--- config.mk ---
export PLATFORM = asap7
export DESIGN_NAME = spi_master_ctrl
export DESIGN_NICKNAME = d
export VERILOG_FILES = /design/src/rtl/spi_pkg.sv /design/src/rtl/spi_edge_detect.sv /design/src/rtl/spi_master_ctrl.sv
export SDC_FILE = /design/constraint.sdc
export NUM_CORES = 1
export LEC_CHECK = 0
export ABC_AREA = 1
export BUFFER_PORTS_ARGS = -buffer_cell BUFx2_ASAP7_75t_R
export CAP_MARGIN = 10
export CORE_MARGIN = 1
export CORE_UTILIZATION = 39
export CORNER = TC
export DETAILED_ROUTE_END_ITERATION = 8
export PLACE_DENSITY = 0.57
export SYNTH_ARGS = -nofsm -noshare
export SYNTH_HDL_FRONTEND = slang
export SYNTH_HIERARCHICAL = 1
export SYNTH_MINIMUM_KEEP_SIZE = 0
export SYNTH_SLANG_ARGS = --single-unit
--- constraint.sdc ---
# times in ps, capacitances in fF
create_clock -name clk -period 570 [get_ports clk]
set_input_delay 114 -clock clk [delete_from_list [all_inputs] [get_ports clk]]
set_output_delay 114 -clock clk [all_outputs]
set_load 2 [all_outputs]
--- src/rtl/spi_pkg.sv ---
// spi_pkg: shared FSM encoding and sizing constants for the SPI master controller.
package spi_pkg;

  // Transaction phases of the SPI master sequencer.
  typedef enum logic [2:0] {
    IDLE,
    SETUP,
    XFER,
    HOLD,
    DONE
  } spiState_e;

  localparam int DATA_W_DEFAULT = 8;
  localparam int CLK_DIV_MIN    = 2;

  // Smallest sclk half-period the sequencer can honour; anything below is raised to it.
  function automatic int legalClkDiv(input int clkDiv);
    return (clkDiv < CLK_DIV_MIN) ? CLK_DIV_MIN : clkDiv;
  endfunction

endpackage

--- src/rtl/spi_edge_detect.sv ---
// spi_edge_detect: one-cycle rise/fall strobes for a synchronous level signal.
module spi_edge_detect (
  input  logic clk,
  input  logic reset,
  input  logic sig,
  output logic rise,
  output logic fall
);

  logic sigD_q;

  // Remember last cycle's level so a change of level shows up as an edge strobe.
  always_ff @(posedge clk) begin
    if (reset) begin
      sigD_q <= 1'b0;
    end else begin
      sigD_q <= sig;
    end
  end

  assign rise = sig & ~sigD_q;
  assign fall = ~sig & sigD_q;

endmodule

--- src/rtl/spi_master_ctrl.sv ---
// spi_master_ctrl: mode-0 SPI master with a start/busy/done host handshake.
// Bit order is MSB first; defining SPI_LSB_FIRST_EN switches both mosi and
// miso to LSB first without changing any timing.
module spi_master_ctrl
  import spi_pkg::*;
#(
  parameter int CLK_DIV = 4,
  parameter int DATA_W  = DATA_W_DEFAULT
) (
  input  logic              clk,
  input  logic              reset,
  input  logic              start,
  input  logic [DATA_W-1:0] tx_data,
  input  logic              miso,
  output logic              busy,
  output logic              done,
  output logic [DATA_W-1:0] rx_data,
  output logic              sclk,
  output logic              mosi,
  output logic              cs_n
);

  localparam int HALF = legalClkDiv(CLK_DIV);
  localparam int HW   = $clog2(HALF);
  localparam int BW   = $clog2(DATA_W + 1);

  localparam logic [HW-1:0] HALF_LAST = HW'(HALF - 1);
  localparam logic [BW-1:0] BIT_LAST  = BW'(DATA_W - 1);
  localparam logic [BW-1:0] BIT_ALL   = BW'(DATA_W);

  spiState_e         state_q;
  logic [HW-1:0]     halfCnt_q;
  logic [BW-1:0]     bitCnt_q;
  logic              sclk_q;
  logic              csN_q;
  logic              busy_q;
  logic              done_q;
  logic [DATA_W-1:0] rxData_q;
  logic [DATA_W-1:0] txSr_q;
  logic [DATA_W-1:0] rxSr_q;

  logic [DATA_W-1:0] txShift_d;
  logic [DATA_W-1:0] rxShift_d;

  logic sclkRise;
  logic sclkFall;

  // Strobes derived from our own registered sclk pace sampling and shifting.
  spi_edge_detect uSclkEdge (
    .clk   (clk),
    .reset (reset),
    .sig   (sclk_q),
    .rise  (sclkRise),
    .fall  (sclkFall)
  );

  // Shift-register contents after one strobe, in the configured bit order.
  always_comb begin
    txShift_d = txSr_q;
    rxShift_d = rxSr_q;
`ifdef SPI_LSB_FIRST_EN
    txShift_d = {1'b0, txSr_q[DATA_W-1:1]};
    rxShift_d = {miso, rxSr_q[DATA_W-1:1]};
`else
    txShift_d = {txSr_q[DATA_W-2:0], 1'b0};
    rxShift_d = {rxSr_q[DATA_W-2:0], miso};
`endif
  end

  // Transaction sequencer: SETUP and HOLD last one half-period each, XFER
  // alternates sclk high/low halves until every bit has seen a rise and a fall.
  always_ff @(posedge clk) begin
    if (reset) begin
      state_q   <= IDLE;
      halfCnt_q <= '0;
      bitCnt_q  <= '0;
      sclk_q    <= 1'b0;
      csN_q     <= 1'b1;
      busy_q    <= 1'b0;
      done_q    <= 1'b0;
      rxData_q  <= '0;
      txSr_q    <= '0;
      rxSr_q    <= '0;
    end else begin
      case (state_q)
        IDLE: begin
          if (start) begin
            state_q   <= SETUP;
            txSr_q    <= tx_data;
            rxSr_q    <= '0;
            csN_q     <= 1'b0;
            busy_q    <= 1'b1;
            halfCnt_q <= '0;
            bitCnt_q  <= '0;
          end
        end

        SETUP: begin
          if (halfCnt_q == HALF_LAST) begin
            halfCnt_q <= '0;
            sclk_q    <= 1'b1;
            state_q   <= XFER;
          end else begin
            halfCnt_q <= halfCnt_q + 1'b1;
          end
        end

        XFER: begin
          if (sclkRise) begin
            rxSr_q <= rxShift_d;
          end
          if (sclkFall) begin
            if (bitCnt_q != BIT_LAST) begin
              txSr_q <= txShift_d;
            end
            bitCnt_q <= bitCnt_q + 1'b1;
          end
          if (halfCnt_q == HALF_LAST) begin
            halfCnt_q <= '0;
            if (sclk_q) begin
              sclk_q <= 1'b0;
            end else if (bitCnt_q == BIT_ALL) begin
              state_q <= HOLD;
            end else begin
              sclk_q <= 1'b1;
            end
          end else begin
            halfCnt_q <= halfCnt_q + 1'b1;
          end
        end

        HOLD: begin
          if (halfCnt_q == HALF_LAST) begin
            halfCnt_q <= '0;
            state_q   <= DONE;
            done_q    <= 1'b1;
            csN_q     <= 1'b1;
            rxData_q  <= rxSr_q;
          end else begin
            halfCnt_q <= halfCnt_q + 1'b1;
          end
        end

        DONE: begin
          state_q  <= IDLE;
          done_q   <= 1'b0;
          busy_q   <= 1'b0;
          bitCnt_q <= '0;
          txSr_q   <= '0;
        end

        default: begin
          state_q <= IDLE;
        end
      endcase
    end
  end

  assign busy    = busy_q;
  assign done    = done_q;
  assign rx_data = rxData_q;
  assign sclk    = sclk_q;
  assign cs_n    = csN_q;

`ifdef SPI_LSB_FIRST_EN
  assign mosi = txSr_q[0];
`else
  assign mosi = txSr_q[DATA_W-1];
`endif

endmodule

* Yosys cells after proc, flatten, opt, wreduce, memory -nomap -nowiden
Cells that the tools add are included.
** Operators by class
- Add/subtract/negate cells :: 2
- Equal/unequal tests :: 16
- Mux-type cells :: 30
- Bitwise logic cells :: 4
- Reduce and logical (&&, ||, !) cells :: 19
** Operator list (number)
- 8-bit two-way mux :: 5
- 8-bit case mux with 3 select lines :: 1
- 3-bit two-way mux :: 6
- 2-bit != test (second input constant) :: 9
- 8-bit case mux with 2 select lines :: 1
- 3-bit case mux with 4 select lines :: 1
- 4-bit case mux with 3 select lines :: 1
- 3-bit AND reduction :: 4
- 2-bit nonzero test :: 6
- 4-bit two-way mux :: 2
- 1-bit case mux with 2 select lines :: 4
- 2-bit AND reduction :: 4
- 3-bit by 2-bit equality test with 1-bit output (second input constant) :: 2
- 1-bit two-way mux :: 6
- 6-bit AND reduction :: 1
- 4-bit by 1-bit adder with 4-bit output (second input constant) :: 1
- 4-bit equality test (second input constant) :: 1
- 2-bit two-way mux :: 2
- 4-bit by 3-bit != test with 1-bit output (second input constant) :: 1
- 2-bit case mux with 2 select lines :: 1
- 4-bit AND reduction :: 1
- 3-bit by 1-bit equality test with 1-bit output (second input constant) :: 1
- 3-bit equality test (second input constant) :: 1
- 3-bit logical NOT :: 1
- other kinds (6) :: 8
** Word-level totals
- Bits in registers :: 38
- Input port bits :: 12
- Output and inout port bits :: 13
- Logic and storage cells :: 82

* Depth between registers and ports, before layout
Gate-level depths: netlist of the first run.
- Word-level depth :: 5
- Gate-level depth with buffers :: 8
- Gate-level depth less buffers :: 7

* By module
Netlist of the first run, hierarchy kept.
** By module, submodules not included
- spi_master_ctrl :: instances 1, cells an instance 227, area each 28.708 µm², seq. area each 10.789 µm²
- spi_edge_detect :: instances 1, cells an instance 5, area each 0.729 µm², seq. area each 0.292 µm²

* Worst setup path before layout of the first run
No wires, ideal clock.
- Path kind :: input port to flip-flop
- Start point :: input start
- End point :: register bitCnt_q[2]
- Library setup time :: 20.9 ps
- Arrival time :: 235.9 ps
- Required time :: 549.1 ps
- Setup slack :: 313.2 ps
- Stages :: 6
- Path buffers :: 1
- Cells stage by stage :: INVx1 -> NAND2x2 -> NAND2x2 -> BUFx6f -> OAI21x1 -> AOI21x1
** On the way
- Cells in the longest elaborated chain, start to end :: 2
** RTL lines
- from (decl) :: RTL line spi_master_ctrl.sv:12 : input logic start,
- 2-bit != test (no source line)
- 3-bit AND reduction (no source line)
- to (signal assigned) :: RTL line spi_master_ctrl.sv:116 : bitCnt_q <= bitCnt_q + 1'b1;
- to (decl) :: RTL line spi_master_ctrl.sv:33 : logic [BW-1:0] bitCnt_q;
No other way between the ends.
A chain may end at the register's enable or synchronous reset.

* Worst setup path in the final report of the first run
- Start point :: register state_q[1]
- End point :: register txSr_q[6]
** On the way
- Cells in the longest elaborated chain, start to end :: 3
- Elaborated cells on any way between the ends :: 9
- Those cells by class :: eq/ne (5); mux (1); reduce/logical (3)
** RTL lines
- from (decl) :: RTL line spi_master_ctrl.sv:31 : spiState_e state_q;
- from (signal assigned) :: RTL line spi_master_ctrl.sv:74 : state_q <= IDLE;
- from (signal assigned) :: RTL line spi_master_ctrl.sv:88 : state_q <= SETUP;
- from (signal assigned) :: RTL line spi_master_ctrl.sv:102 : state_q <= XFER;
- 3-bit by 2-bit equality test with 1-bit output (tied with other cells) :: RTL line spi_master_ctrl.sv:85 : case (state_q)
- 2-bit != test (no source line) or 3-bit nonzero test (tied branches)
- 4-bit AND reduction (no source line)
- to (signal assigned) :: RTL line spi_master_ctrl.sv:89 : txSr_q <= tx_data;
- to (signal assigned) :: RTL line spi_master_ctrl.sv:114 : txSr_q <= txShift_d;
- to (decl) :: RTL line spi_master_ctrl.sv:39 : logic [DATA_W-1:0] txSr_q;
Several ways; a longest one is shown, not always the timed one.

==> flow_summary.toml, run 1 <==
[critical_path]
worstPathCellList = "INVx3, NAND3x2, NOR2x2, NOR2x2, NAND2x1, AOI21x1"
worstPathRequired_ps = 608
crit_arrival_ps = 392
criticalPathCategory = "reg -> reg"
cp_slowest_stage_delay_ps = 114
worstReg2RegStart = "state_q[1]$_SDFFE_PP0P_"
crit_path_start = "state_q[1]$_SDFFE_PP0P_"
critPathCaptureType = "flip-flop"
slowest_stage = "DFFHQNx1"
critical-path-top-delay-family = "simple AND/OR/NAND/NOR gates"
crit_path_max_fanout = 17
critPathLaunchType = "flip-flop"
crit_top_cell = "NOR2x2"
critPathBufInv = 1

[placed_design]
port_buffers = 24
dp_slack_ps = 222
dpl_cell_area_um2 = 32.1
dp_hpwl_um = 335
gp_congestion = 0.503

[route]
num_vias = 1848
wire_per_inst_um = 1.46
avgViaCountPerCell = 5.87
drt_first_pass_iters = 2
wirelength_um = 459
drcViolationCount = 0
drtIter0Drc = 34
ant_nets = 0

[clock_network]
cts_hold_buf = 0
ctsLongestPathBuffers = 2
root_buffer = "BUFx2"
cts_setup_buffers = 0
numCtsBuffers = 5
postCtsResizedCells = 0
clock-sinks = 38
path_clk_slew_ps = 34
clk_latency_ps = 53
cts_tree = "done"
h-tree-depth = 2

[floorplanning]
initial_utilization_pct = 40.7
rows = 31
die_w_um = 10.7
core_area_um2 = 72.3
die_h_um = 10.7
io_pins = 25
die-area_um2 = 114

[synthesis]
synthTopCellsByArea = "DFFHQNx1 (38%), NAND2x1 (7.7%), AOI21x1 (7.1%)"
netlist_area_um2 = 29.4
netlist_instances = 232
syn_area_per_cell_um2 = 0.127
ys_seq_elements = 38
synth_cell_types = 26
synth_top_area_share_pct = 37.6
ys_seq_area_share_pct = 37.6
synth_top_cell_by_area = "DFFHQNx1"
syn_nets = 244
yosys_warnings = 33

[min_path]
hp-class = "reg -> reg"
hold_start = "bitCnt_q[2]$_SDFFE_PP0P_"

[sta]
worst_slack_ps = 215
finalHoldViolCount = 0
relSlewSlack_pct = 57.6
rsz0062_at_grt = "false"
layout_min_cycle_time_ps = 355
max_freq_ghz = 2.82
tightest_slew_ps = 136
setup_viol = 0
fin_worst_skew_ps = 4.67
post-route-period-util_pct = 62.2
drv_slew = 0
fin_tns_setup_ps = 0

[power]
power.density_mw_per_mm2 = 9590
irDropWorstVdd_uv = 1760
p_leak_nw = 26.3

[run_status]
status = "finished clean"

[global_routing]
grt_pass1_vias = 1798
overflow = 0
grt_pass1_wl_um = 799
grtUsageTotal_pct = 5.52
grt_max_degree = 24

[cells_and_area]
nFillCells = 383
final_layout_size_suffix_gt1_share_pct = 27.3
area_growth_pct = 10.7
post-route-cell-area_um2 = 32.6
diodes = 0
nNetsFinal = 266

[flow_run]
drv_cap = 0
[cell families (layout without fill, tap and decap cells)]
family | Yosys count | count (layout) | synth area share, %
compound gates | 76 | 76 | 29.2
buf+inv | 51 | 72 | 9.66
flops | 38 | 38 | 37.6
simple gates | 67 | 67 | 23.5
[cells in the mapped netlist, drive strengths merged]
cell type and number:
AND2 5, AOI22 1, OA211 9, AO21 15, INV 42, OAI22 7
AOI21 18, NOR2 21, DFFHQN 38, OA21 8, BUF 9, OR3 2
AO221 1, OAI21 17, NAND3 4, NAND2 30, AND3 5
[routing by layer]
metal	up-vias	routed length, um	track usage, %
M1	791	-	-
M2	978	202	12.7
M3	54	214	10.3
M4	25	23	2.06
M5	0	18	1.99
M6	0	0	0
M7	-	0	0
[cell type report]
type | instances | area, um^2 | area share [%]
Multi-Input combinational cell | 143 | 15.5 | 47.6
Sequential cell | 38 | 11.1 | 34.0
Tap cell | 62 | 1.81 | 5.55
Inverter | 42 | 1.95 | 6.00
Timing Repair Buffer | 24 | 1.75 | 5.37
Clock buffer | 6 | 0.481 | 1.48
[cell usage in the layout, fill, tap and decap left out]
master    instances
OAI21x1          17
INVx1            36
DFFHQNx1         38
AND2x4            2
OAI22x1           7
INVx3             2
BUFx4f            1
NAND2x2           4
AND2x2            3
NOR2x1           16
OA21x2            8
OA211x2           9
BUFx2            29
AOI22x1           1
AOI21x1          18
AND3x1            5
AO21x2            1
NOR2x2            5
NAND2x1          26
NAND3x1           3
NAND3x2           1
AO221x1           1
OR3x1             2
INVx2             4
AO21x1           14
[report_power, final]
| part | switching (mW) | leakage [nW] | internal, mW | total [mW] |
|---|---|---|---|---|
| clock | 0.0249 | 0.477 | 0.0122 | 0.0371 |
| combinational | 0.0832 | 17.3 | 0.0536 | 0.137 |
| sequential | 0.0229 | 8.45 | 0.116 | 0.139 |
| total | 0.131 | 26.3 | 0.182 | 0.313 |
[path summary, 6_finish.rpt]
kind	endpoint	slack [ps]	depth (start not counted)
setup / recovery	txSr_q[6]$_SDFFE_PP0P_	215	6
hold / removal	bitCnt_q[2]$_SDFFE_PP0P_	58	1
setup reg to reg	txSr_q[6]$_SDFFE_PP0P_	215	6
hold reg to reg	bitCnt_q[2]$_SDFFE_PP0P_	58	1
[stage by stage]
step | total power [mW] | utilization [%] | hold WS, ps | std cells
floorplan | 0.271 | - | 56.6 | 232
detailed placement | 0.280 | 44.4 | 59.9 | 309
global placement | 0.280 | 44.4 | 60.3 | 309
finish | 0.313 | 45.1 | 58.4 | 315
global route | 0.326 | 45.1 | 61.6 | 315
CTS | 0.314 | 45.1 | 59.5 | 315
[sequential cells by signal (all words and copies together), names as in the netlist]
name              count
done                  1
rxSr_q                8
sclk                  1
uSclkEdge/sigD_q      1
state_q               3
bitCnt_q              4
rx_data               8
txSr_q                8
halfCnt_q             2
cs_n                  1
busy                  1
Note: power is estimated with default switching activity, not from simulation.
==> run 2: changes to the inputs <==
Settings changed: ABC_AREA 1 to 0.
Clock period 570 ps to 340 ps, I/O delays scaled along.
==> run 2 against run 1 <==
  * Routed wire length up 4.4%
  * Maximum frequency up 24%
  * Flip-flop and latch count unchanged
  * Worst setup slack worse by 160 ps
==> flow_summary.toml, run 2 <==
[route]
drcViolationCount = 0
ant_nets = 0
drtIter0Drc = 51
wirelength_um = 479
avgViaCountPerCell = 6.20
drt_first_pass_iters = 4
num_vias = 1910
wire_per_inst_um = 1.56

[synthesis]
syn_nets = 235
async_reset_ff_share_pct = 0
yosys.area_share.simple_pct = 23.1
synth_top_cell_by_area = "DFFHQNx1"
netlist_top_cells_count = "DFFHQNx1 (38), INVx1 (32), NAND2x1 (19), AO21x1 (15), AND3x1 (14)"
synth_top_area_share_pct = 39.5
synth_comb_area_leader = "compound AO/OA/AOI/OAI gates"
synthTopCellsByArea = "DFFHQNx1 (39%), NAND2x1 (5.9%), OA211x2 (5.4%)"
netlist_instances = 223
syn_area_per_cell_um2 = 0.126
ys_seq_area_share_pct = 39.5
netlist_area_um2 = 28.1
yosys_warnings = 33
ys_seq_elements = 38
synth_compound_area_share_pct = 26.5
yosys_most_used_dff = "DFFHQNx1"
synthAdderAreaFrac_pct = 0
synth_cell_types = 30
synth.most_common_cell = "DFFHQNx1"
synth_xor_area_share_pct = 1.14

[placed_design]
dp_hpwl_um = 329
place_inst = 300
dp_slack_ps = 56.1
port_buffers = 24
gp_congestion = 0.524
dpl_cell_area_um2 = 30.8

[critical_path]
worstPathRequired_ps = 382
critPathLaunchType = "flip-flop"
cp_slowest_stage_delay_ps = 91
criticalPathCategory = "reg -> reg"
critPathBufInv = 1
critPathCaptureType = "flip-flop"
slowest_stage = "DFFHQNx1"
crit_arrival_ps = 329
critical-path-top-delay-family = "simple AND/OR/NAND/NOR gates"
crit_path_max_fanout = 16
worstPathCellList = "NAND2x2, INVx1, NAND2x1, AO21x1, AND2x2"

[sta]
worst_slack_ps = 53.6
hold_slack_ps = 43.5
post-route-period-util_pct = 84.2
relSlewSlack_pct = 62.8
fin_worst_skew_ps = 4.14
fin_tns_setup_ps = 0
setup_viol = 0
rsz0062_at_grt = "false"
tightest_slew_ps = 119
finalHoldViolCount = 0
drv_slew = 0
max_freq_ghz = 3.49
layout_min_cycle_time_ps = 286

[run_status]
status = "finished clean"

[flow_run]
drv_cap = 0

[cells_and_area]
nFillCells = 362
final_cell_mix = "DFFHQNx1 (38), INVx1 (32), BUFx2 (30)"
diodes = 0
register_area_um2 = 11.1
area_growth_pct = 12.5
final_layout_size_suffix_gt1_share_pct = 30.5
fin_cells = 308
nNetsFinal = 257
post-route-cell-area_um2 = 31.6
final_common_cell = "DFFHQNx1"
fin_util_pct = 44.8
multi_input_area_um2 = 14.2

[clock_network]
root_buffer = "BUFx2"
ctsLongestPathBuffers = 2
h-tree-depth = 2
cts_hold_buf = 0
numCtsBuffers = 5
cts_setup_buffers = 0
clock-sinks = 38
postCtsResizedCells = 0
path_clk_slew_ps = 36
cts_tree = "done"
clk_latency_ps = 53

[floorplanning]
die_w_um = 10.5
io_pins = 25
core_area_um2 = 70.5
initial_utilization_pct = 39.8
rows = 31
die-area_um2 = 110
die_h_um = 10.5

[global_routing]
grt_pass1_wl_um = 799
grt_max_degree = 29
overflow = 0
grtUsageTotal_pct = 5.54
grt_pass1_vias = 1778

[power]
p_leak_nw = 27.7
finalPower_uw = 251
power.density_mw_per_mm2 = 7950
irDropWorstVdd_uv = 1860

[min_path]
hp-class = "in -> reg"
run 2: final timing paths:
path                                              start                endpoint  slack, ps  depth (start not counted)
worst max register to register  state_q[0]$_SDFFE_PP0P_  rxSr_q[7]$_SDFFE_PP0P_         54                          5
worst min-delay path                              reset  rxSr_q[6]$_SDFFE_PP0P_         43                          2
worst max-delay path            state_q[0]$_SDFFE_PP0P_  rxSr_q[7]$_SDFFE_PP0P_         54                          5
worst min register to register   txSr_q[7]$_SDFFE_PP0P_  txSr_q[7]$_SDFFE_PP0P_         65                          2
run 2: layout make-up:
type                    count  share of cell area, %
inverters                  34                   4.94
multi-input cells         138                   45.0
flip-flops and latches     38                   35.1
clock buffers               8                   2.40
well taps                  62                   5.72
repair buffers             28                   6.83
run 2: routing by layer:
| metal | track usage [%] | wire, um | share of wire (%) |
|---|---|---|---|
| M4 | 1.98 | 29 | 6.1 |
| M6 | 0 | 0 | 0 |
| M5 | 2.03 | 17 | 3.5 |
| M3 | 10.4 | 222 | 46 |
| M7 | 0 | 0 | 0 |
| M2 | 12.7 | 210 | 44 |
run 2: cell families (layout without fill, tap and decap cells):
| group | after synthesis | in the layout |
|---|---|---|
| simple gates | 70 | 70 |
| compound gates | 66 | 66 |
| buf+inv | 47 | 70 |
| flops | 38 | 38 |
| xor+xnor | 2 | 2 |
run 2: worst register-to-register path: stages, from the launching register on:
cell and delay, ps:
DFFHQNx1 91, NAND2x2 33, INVx1 47, NAND2x1 56, AO21x1 29, AND2x2 20
run 2: where the power goes:
group	internal (mW)	switching [mW]	leakage, nW
Clock	0.0355	0.0438	0.853
Sequential	0.136	0.00414	8.40
Combinational	0.0150	0.0164	18.5
Total	0.187	0.0644	27.7
==> run 3: changes to the inputs <==
Clock period 340 ps to 270 ps, I/O delays scaled along.
==> run 3 against run 2 <==
  * Via count is 1.9% higher
  * Sequential power is 25% higher
  * Critical path depth is 1 higher
  * Flip-flop and latch count stayed put
  * Final area is 3.0% higher
  * Largest cell class unchanged
==> flow_summary.toml, run 3 (same netlist as run 2, synthesis figures left out) <==
[cells_and_area]
fin_cells = 319
diodes = 0
area_growth_pct = 15.9
final_common_cell = "DFFHQNx1"
final_layout_size_suffix_gt1_share_pct = 33.5
nFillCells = 402
final_cell_mix = "DFFHQNx1 (38), INVx1 (32), BUFx2 (30)"
fin_util_pct = 46.2
post-route-cell-area_um2 = 32.6
nNetsFinal = 268

[global_routing]
busiest_layer = "M2"
m3_usage_pct = 10.2
m2_usage_pct = 12.9
grt_max_degree = 17
overflow = 0
grtUsagem4_pct = 1.84
grt_pass1_vias = 1788
grt_pass1_wl_um = 796
grtUsageTotal_pct = 5.52

[clock_network]
cts_tree = "done"
clock-sinks = 38
path_clk_slew_ps = 35
cts_hold_buf = 0
numCtsBuffers = 5
clk_latency_ps = 53
ctsLongestPathBuffers = 2
root_buffer = "BUFx2"
h-tree-depth = 2

[sta]
hold_slack_ps = 37.5
layout_min_cycle_time_ps = 256
post-route-period-util_pct = 94.9
setup_viol = 0
relSlewSlack_pct = 75.9
worst_slack_ps = 13.9
max_freq_ghz = 3.90
finalHoldViolCount = 0
fin_worst_skew_ps = 5.12
fin_tns_setup_ps = 0
rsz0062_at_grt = "false"
tightest_slew_ps = 77.1
drv_slew = 0

[critical_path]
crit_arrival_ps = 297
worstPathCellList = "INVx5, OA211x2, OAI22x1, BUFx6f, AO221x1, AND3x2"
timing.reg2reg.setup_slack_ps = 14
worstReg2RegStart = "state_q[2]$_SDFFE_PP0P_"
reg2reg_to = "txSr_q[6]$_SDFFE_PP0P_"
ff2ff_path_depth = 6
critPathLaunchType = "flip-flop"
worstPathRequired_ps = 311
slowest_stage = "DFFHQNx1"
criticalPathCategory = "reg -> reg"
crit_path_max_fanout = 16
cp_slowest_stage_delay_ps = 88
critPathCaptureType = "flip-flop"

[floorplanning]
die-area_um2 = 110
rows = 31
die_h_um = 10.5
die_w_um = 10.5
io_pins = 25
core_area_um2 = 70.5
initial_utilization_pct = 39.8

[route]
drt_first_pass_iters = 4
drcViolationCount = 0
avgViaCountPerCell = 6.10
wirelength_um = 479
drtIter0Drc = 28
ant_nets = 0
wire_per_inst_um = 1.50
num_vias = 1947

[power]
p_seq_share_pct = 55.3
power.density_mw_per_mm2 = 9740
comb_power_share_pct = 13.8
irDropWorstVdd_uv = 2280
power_switching_uw = 79.9
p_sw_share_pct = 25.2
p_leak_nw = 29.6
finalPower_uw = 317
internal_power_uw = 237
clockPowerShare_pct = 30.9

[placed_design]
dp_slack_ps = 11.7
gp_congestion = 0.511
port_buffers = 24
place_inst = 310
dpl_cell_area_um2 = 31.7
dp_hpwl_um = 348

[flow_run]
drv_cap = 0

[min_path]
hold_start = "reset"
hp-class = "in -> reg"
hold_end = "rxSr_q[4]$_SDFFE_PP0P_"
whs_path_depth = 3

[run_status]
status = "finished clean"
## run 3: changes by cell type in the layout (fill, tap and decap cells not counted)
cell / change
BUFx3: +11
## run 3: power groups by stage
stage / registers, mW / logic [mW] / clock network [mW]
after floorplan: 0.182 / 0.0352 / 0
after global placement: 0.183 / 0.0436 / 0
after detailed placement: 0.183 / 0.0438 / 0
after CTS: 0.175 / 0.0440 / 0.101
after global routing: 0.176 / 0.0461 / 0.105
final: 0.175 / 0.0438 / 0.0979
## run 3: repair_timing
item                                    4_1_cts  5_1_grt
hold endpoints to repair                      0        0
resized for setup                             0        0
setup buffers                                 0        1
endpoints found under the setup margin        0        2
## run 3: worst max-delay path by stage
| stage | startpoint | end | depth (start not counted) |
|---|---|---|---|
| detailed placement | state_q[1]$_SDFFE_PP0P_ | txSr_q[6]$_SDFFE_PP0P_ | 6 |
| global placement | state_q[1]$_SDFFE_PP0P_ | txSr_q[6]$_SDFFE_PP0P_ | 6 |
| floorplan | sclk$_SDFFE_PP0P_ | txSr_q[6]$_SDFFE_PP0P_ | 7 |
| global route | state_q[2]$_SDFFE_PP0P_ | txSr_q[2]$_SDFFE_PP0P_ | 6 |
| finish | state_q[2]$_SDFFE_PP0P_ | txSr_q[6]$_SDFFE_PP0P_ | 6 |
| CTS | state_q[1]$_SDFFE_PP0P_ | txSr_q[6]$_SDFFE_PP0P_ | 6 |
## run 3: area by class of cell
cell class / instances / area [um^2] / area share, %
flip-flops and latches: 38 / 11.1 / 34.0
repair buffers: 39 / 3.12 / 9.58
multi-input cells: 138 / 14.2 / 43.7
inverters: 34 / 1.56 / 4.79
well taps: 62 / 1.81 / 5.55
clock buffers: 8 / 0.758 / 2.33
## run 3: critical path: cells and delay by family (launching register included)
family | cells | cell delay (ps)
DFF | 1 | 88
AOI/OAI and AO/OA | 3 | 77
buffers and inverters | 2 | 48
and+or+nand+nor | 1 | 27
## run 3: routing by layer
| metal | up-vias | routed length [um] |
|---|---|---|
| M1 | 831 | - |
| M2 | 1019 | 209 |
| M3 | 76 | 220 |
| M4 | 21 | 31 |
| M5 | 0 | 17 |
| M6 | 0 | 0 |
| M7 | - | 0 |
